[config.mk]
export PLATFORM = asap7
export DESIGN_NAME = fir_27tap
export DESIGN_NICKNAME = d
export VERILOG_FILES = /design/src/rtl/fir_27tap.sv
export SDC_FILE = /design/constraint.sdc
export NUM_CORES = 2
export LEC_CHECK = 0
export BUFFER_PORTS_ARGS = -buffer_cell BUFx2_ASAP7_75t_R
export CAP_MARGIN = 20
export CORE_ASPECT_RATIO = 0.7
export CORE_MARGIN = 0.5
export CORE_UTILIZATION = 50
export CORNER = BC
export CTS_CLUSTER_SIZE = 16
export DETAILED_ROUTE_END_ITERATION = 12
export HOLD_SLACK_MARGIN = 15.0
export PLACE_DENSITY = 0.71
export SYNTH_ARGS = -nofsm -noshare
export SYNTH_HDL_FRONTEND = slang
export SYNTH_SLANG_ARGS = --single-unit
[constraint.sdc]
# times in ps, capacitances in fF
create_clock -name clk -period 1850 [get_ports clk]
set_input_delay 370 -clock clk [delete_from_list [all_inputs] [get_ports clk]]
set_output_delay 370 -clock clk [all_outputs]
set_load 0.5 [all_outputs]
[src/rtl/fir_27tap.sv]
// ---------------------------------------------------------------------------
// fir_27tap
//   27-tap direct-form FIR filter. A 4-bit signed sample shift register
//   (every tap exported) is multiplied tap-by-tap with 27 externally
//   supplied 9-bit signed coefficients; the products are summed and the
//   sum is registered into a 16-bit signed output.
//
//   No valid/ready handshake: the block advances one sample on every
//   rising edge where en_n=0, and holds all state otherwise.
//
// Ports
//   clk                 in   1   rising-edge clock
//   rst_n               in   1   synchronous reset, active-low
//   en_n                in   1   active-low enable (1 = hold all state)
//   clr                 in   1   synchronous clear of taps and output
//   i_mag               in   4   input sample, signed
//   h_buf_0..h_buf_26   in   9   coefficient k (signed), applied to tap k
//   i_mul_0..i_mul_26   out  4   tap registers (signed), i_mul_0 = newest
//   out                 out  16  registered filter output, signed
//
// Configuration
//   FIR_SAT_EN  defined   : 16-bit output saturates at 32767 / -32768.
//               undefined : output is the low 16 bits of the sum (wrap).
//
// Priority on each edge: rst_n=0 > clr=1 > en_n=0 > hold.
// out is computed from the taps as they were BEFORE the same edge's shift,
// so a sample captured at edge E first shows up in out at E+1.
// ---------------------------------------------------------------------------
module fir_27tap (
   input  logic        clk,
   input  logic        rst_n,
   input  logic        en_n,
   input  logic        clr,
   input  logic [3:0]  i_mag,
   input  logic [8:0]  h_buf_0,
   input  logic [8:0]  h_buf_1,
   input  logic [8:0]  h_buf_2,
   input  logic [8:0]  h_buf_3,
   input  logic [8:0]  h_buf_4,
   input  logic [8:0]  h_buf_5,
   input  logic [8:0]  h_buf_6,
   input  logic [8:0]  h_buf_7,
   input  logic [8:0]  h_buf_8,
   input  logic [8:0]  h_buf_9,
   input  logic [8:0]  h_buf_10,
   input  logic [8:0]  h_buf_11,
   input  logic [8:0]  h_buf_12,
   input  logic [8:0]  h_buf_13,
   input  logic [8:0]  h_buf_14,
   input  logic [8:0]  h_buf_15,
   input  logic [8:0]  h_buf_16,
   input  logic [8:0]  h_buf_17,
   input  logic [8:0]  h_buf_18,
   input  logic [8:0]  h_buf_19,
   input  logic [8:0]  h_buf_20,
   input  logic [8:0]  h_buf_21,
   input  logic [8:0]  h_buf_22,
   input  logic [8:0]  h_buf_23,
   input  logic [8:0]  h_buf_24,
   input  logic [8:0]  h_buf_25,
   input  logic [8:0]  h_buf_26,
   output logic [3:0]  i_mul_0,
   output logic [3:0]  i_mul_1,
   output logic [3:0]  i_mul_2,
   output logic [3:0]  i_mul_3,
   output logic [3:0]  i_mul_4,
   output logic [3:0]  i_mul_5,
   output logic [3:0]  i_mul_6,
   output logic [3:0]  i_mul_7,
   output logic [3:0]  i_mul_8,
   output logic [3:0]  i_mul_9,
   output logic [3:0]  i_mul_10,
   output logic [3:0]  i_mul_11,
   output logic [3:0]  i_mul_12,
   output logic [3:0]  i_mul_13,
   output logic [3:0]  i_mul_14,
   output logic [3:0]  i_mul_15,
   output logic [3:0]  i_mul_16,
   output logic [3:0]  i_mul_17,
   output logic [3:0]  i_mul_18,
   output logic [3:0]  i_mul_19,
   output logic [3:0]  i_mul_20,
   output logic [3:0]  i_mul_21,
   output logic [3:0]  i_mul_22,
   output logic [3:0]  i_mul_23,
   output logic [3:0]  i_mul_24,
   output logic [3:0]  i_mul_25,
   output logic [3:0]  i_mul_26,
   output logic [15:0] out
);

   localparam int NTAPS = 27;
   localparam int DW    = 4;
   localparam int CW    = 9;
   localparam int OW    = 16;
   localparam int PW    = DW + CW;   // full-precision 4x9 signed product

`ifdef FIR_SAT_EN
   // Worst case |sum| = 27 * 8 * 256 = 55296, so 20 bits never overflow and
   // the saturation compare sees the true sum.
   localparam int AW = 20;
`else
   // Wrapped output only needs the sum modulo 2^16, and two's-complement
   // addition modulo 2^16 gives the same low 16 bits as a wide accumulator.
   localparam int AW = OW;
`endif

   logic signed [DW-1:0] taps [NTAPS];
   logic signed [CW-1:0] coef [NTAPS];
   logic signed [PW-1:0] prod [NTAPS];
   logic signed [AW-1:0] acc;
   logic        [OW-1:0] out_next;

   assign coef[0]  = h_buf_0;
   assign coef[1]  = h_buf_1;
   assign coef[2]  = h_buf_2;
   assign coef[3]  = h_buf_3;
   assign coef[4]  = h_buf_4;
   assign coef[5]  = h_buf_5;
   assign coef[6]  = h_buf_6;
   assign coef[7]  = h_buf_7;
   assign coef[8]  = h_buf_8;
   assign coef[9]  = h_buf_9;
   assign coef[10] = h_buf_10;
   assign coef[11] = h_buf_11;
   assign coef[12] = h_buf_12;
   assign coef[13] = h_buf_13;
   assign coef[14] = h_buf_14;
   assign coef[15] = h_buf_15;
   assign coef[16] = h_buf_16;
   assign coef[17] = h_buf_17;
   assign coef[18] = h_buf_18;
   assign coef[19] = h_buf_19;
   assign coef[20] = h_buf_20;
   assign coef[21] = h_buf_21;
   assign coef[22] = h_buf_22;
   assign coef[23] = h_buf_23;
   assign coef[24] = h_buf_24;
   assign coef[25] = h_buf_25;
   assign coef[26] = h_buf_26;

   assign i_mul_0  = taps[0];
   assign i_mul_1  = taps[1];
   assign i_mul_2  = taps[2];
   assign i_mul_3  = taps[3];
   assign i_mul_4  = taps[4];
   assign i_mul_5  = taps[5];
   assign i_mul_6  = taps[6];
   assign i_mul_7  = taps[7];
   assign i_mul_8  = taps[8];
   assign i_mul_9  = taps[9];
   assign i_mul_10 = taps[10];
   assign i_mul_11 = taps[11];
   assign i_mul_12 = taps[12];
   assign i_mul_13 = taps[13];
   assign i_mul_14 = taps[14];
   assign i_mul_15 = taps[15];
   assign i_mul_16 = taps[16];
   assign i_mul_17 = taps[17];
   assign i_mul_18 = taps[18];
   assign i_mul_19 = taps[19];
   assign i_mul_20 = taps[20];
   assign i_mul_21 = taps[21];
   assign i_mul_22 = taps[22];
   assign i_mul_23 = taps[23];
   assign i_mul_24 = taps[24];
   assign i_mul_25 = taps[25];
   assign i_mul_26 = taps[26];

   // Multiply-accumulate over the current (pre-shift) taps. Operands are
   // sign-extended to the product width before multiplying so the product
   // keeps full signed precision.
   always_comb begin
      acc = '0;
      for (int k = 0; k < NTAPS; k++) begin
         prod[k] = PW'(taps[k]) * PW'(coef[k]);
         acc     = acc + AW'(prod[k]);
      end
   end

`ifdef FIR_SAT_EN
   localparam logic signed [AW-1:0] SAT_MAX = AW'(32767);
   localparam logic signed [AW-1:0] SAT_MIN = AW'(-32768);

   always_comb begin
      out_next = acc[OW-1:0];
      if (acc > SAT_MAX) begin
         out_next = 16'h7FFF;
      end else if (acc < SAT_MIN) begin
         out_next = 16'h8000;
      end
   end
`else
   assign out_next = acc;
`endif

   always_ff @(posedge clk) begin
      if (!rst_n || clr) begin
         for (int k = 0; k < NTAPS; k++) begin
            taps[k] <= '0;
         end
         out <= '0;
      end else if (!en_n) begin
         taps[0] <= i_mag;
         for (int k = 1; k < NTAPS; k++) begin
            taps[k] <= taps[k-1];
         end
         out <= out_next;
      end
   end

endmodule

==> flow_summary.ini <==
[synth]
syn_nets = 6765
synth_largest_area_cell = FAx1
synthArstFlopShare_pct = 0
ys_types = 37
syn_avg_cell_area_um2 = 0.105
yosysSeqAreaShare_pct = 6.31
synth_seq_cells = 124
ys_warn_count = 2
syn_inst = 5450
synth_flop_cell = DFFHQNx1
mappedNetlistArea_um2 = 573
synth_common_cells = 2096 x INVx1, 1064 x FAx1, 663 x AND2x2
yosysMostFrequentCell = INVx1
synth_area_leaders = FAx1 38%, INVx1 16%, AND2x2 10%, XNOR2x2 7.8%, DFFHQNx1 6.3%
synth_top_area_share_pct = 37.9

[clock_network]
clk_latency_ps = 71
htree_levels = 4
cts_resized = 0
cts_made_buffers = 17
postCtsSetupRepairBufs = 0
cts_sinks = 124
root_buffer = BUFx8
cts_tree = built
path_clk_slew_ps = 11
clk_path_buf_depth = 2
cts_hold_buf = 0

[floorplan]
io_pins = 375
die_w_um = 41.5
die_area_um2 = 1220
die_h_um = 29.3
core_area_um2 = 1130
initial_core_util_pct = 50.5
core.rowCount = 104

[critical_path]
crit_fanout = 5
cpMostUsedCell = FAx1
cp.required_ps = 1903
end_kind = flip-flop
critPathSlowestCell = FAx1
cp_data_arrival_time_ps = 1272
path_class = input pin to flip-flop
critPathMaxStageDelay_ps = 76
cp-start-kind = input pin

[pwr]
vdd_drop_max_v = 0.00183
p_leak_uw = 0.479
p_per_area_nw_per_um2 = 1070

[global_routing]
grt_max_degree = 77
grt-ovfl-total = 0
first_global_vias = 39600
grt_pass1_wl_mm = 23.1
grt_use_total_pct = 15.8

[routing]
dr.first_iter.drc_count = 1101
num_vias = 40900
drt_first_pass_iters = 4
ant_nets = 0
drc_errors = 0
wire_per_inst_um = 2.57
wl_mm = 15.3
avgViaCountPerCell = 6.87

[finish]
stdcell_area_um2 = 604
area_growth_pct = 5.44
drive_above_1_share_pct = 29.0
diodes = 0
nets = 6997

[placed_design]
routabilityCongestion = 0.652
dpl_cell_area_um2 = 596
port_buffers = 374
dp_hpwl_mm = 13.7

[sta]
slew_headroom_pct = 41.1
slew_violations = 0
setup_tns_ps = 0
rsz0062_at_grt = false
fin_crit_sh_pct = 65.9
timing.final.crit_period_ps = 1220
worst_pin_slew_ps = 188
setup_viol = 0
hold_violations = 0
finClkSkew_ps = 10.1
fmaxAchievable_ghz = 0.820

[min_path]
hold_path_class = flip-flop to flip-flop

[status]
outcome = completed

[flow_run]
cap_violations = 0
[state kept, by name, summed over array words and instances, names as in the netlist]
signal  cells
out        16
taps      108
[placed cells by master (no fill, tap or decap), types with 68 or more instances in the layout]
| master | instances |
|---|---|
| DFFHQNx1 | 124 |
| XNOR2x2 | 280 |
| NOR2x1 | 240 |
| XOR2x2 | 85 |
| FAx1 | 1064 |
| AND3x1 | 68 |
| OR2x2 | 76 |
| AO22x1 | 127 |
| MAJx2 | 73 |
| NAND2x1 | 154 |
| BUFx2 | 375 |
| AND2x2 | 663 |
| INVx1 | 2096 |
[per-stage QoR]
stage          instances  hold slack [ps]  setup slack, ps  total power, uW  util (%)
5_1_grt             5956             37.5              594              666      53.3
2_1_floorplan       5450             34.3              667              418         -
3_5_place_dp        5924             35.7              570              469      52.5
6_report            5956             36.2              630              648      53.3
3_3_place_gp        5924             35.3              588              466      52.5
4_1_cts             5956             36.0              643              648      53.3
[layout make-up]
type	count	area, um^2
clock buffers	24	7.28
clock inverters	8	0.758
fillers	6168	530
inverters	2096	91.7
multi-input cells	3067	433
flip-flops and latches	124	36.2
well taps	261	7.61
repair buffers	376	27.4
[report_power, final]
group	total, uW	leakage (uW)	switching, uW	internal (uW)
logic	364	0.451	173	190
clock network	180	0.00791	62.1	117
registers	105	0.0205	0.625	104
total	648	0.479	236	411
[cells by family after synthesis]
kind of cell	synth area share, %
xor gates and xnor gates	10.2
and+or+nand+nor	19.3
adders and majority gates	39.6
DFF	6.31
buffers and inverters	18.1
AOI/OAI and AO/OA	6.49
[worst paths after layout]
path                        startpoint              endpoint  slack [ps]  cells past startpoint
max                        h_buf_13[2]  out[14]$_SDFFE_PP0N_         630                     35
min                out[3]$_SDFFE_PP0N_   out[3]$_SDFFE_PP0N_          36                      1
max reg2reg  taps[4][15]$_SDFFCE_PP0P_  out[14]$_SDFFE_PP0N_         835                     31
min reg2reg        out[3]$_SDFFE_PP0N_   out[3]$_SDFFE_PP0N_          36                      1
[routing by layer]
metal,GRT usage [%],wire [um],up-vias
M1,-,-,13200
M2,38.8,5110,23500
M3,27.0,6550,3813
M4,8.68,3040,395
M5,3.37,499,34
M6,0.853,118,0
M7,0,0,-
[worst max-delay path, delay by kind of cell]
family,cells,cell delay [ps]
adders and majority gates,15,496
buffers and inverters,9,142
xor gates and xnor gates,5,128
AOI/OAI and AO/OA,5,110
and+or+nand+nor,1,20
Note: power is estimated with default switching activity, not from simulation.
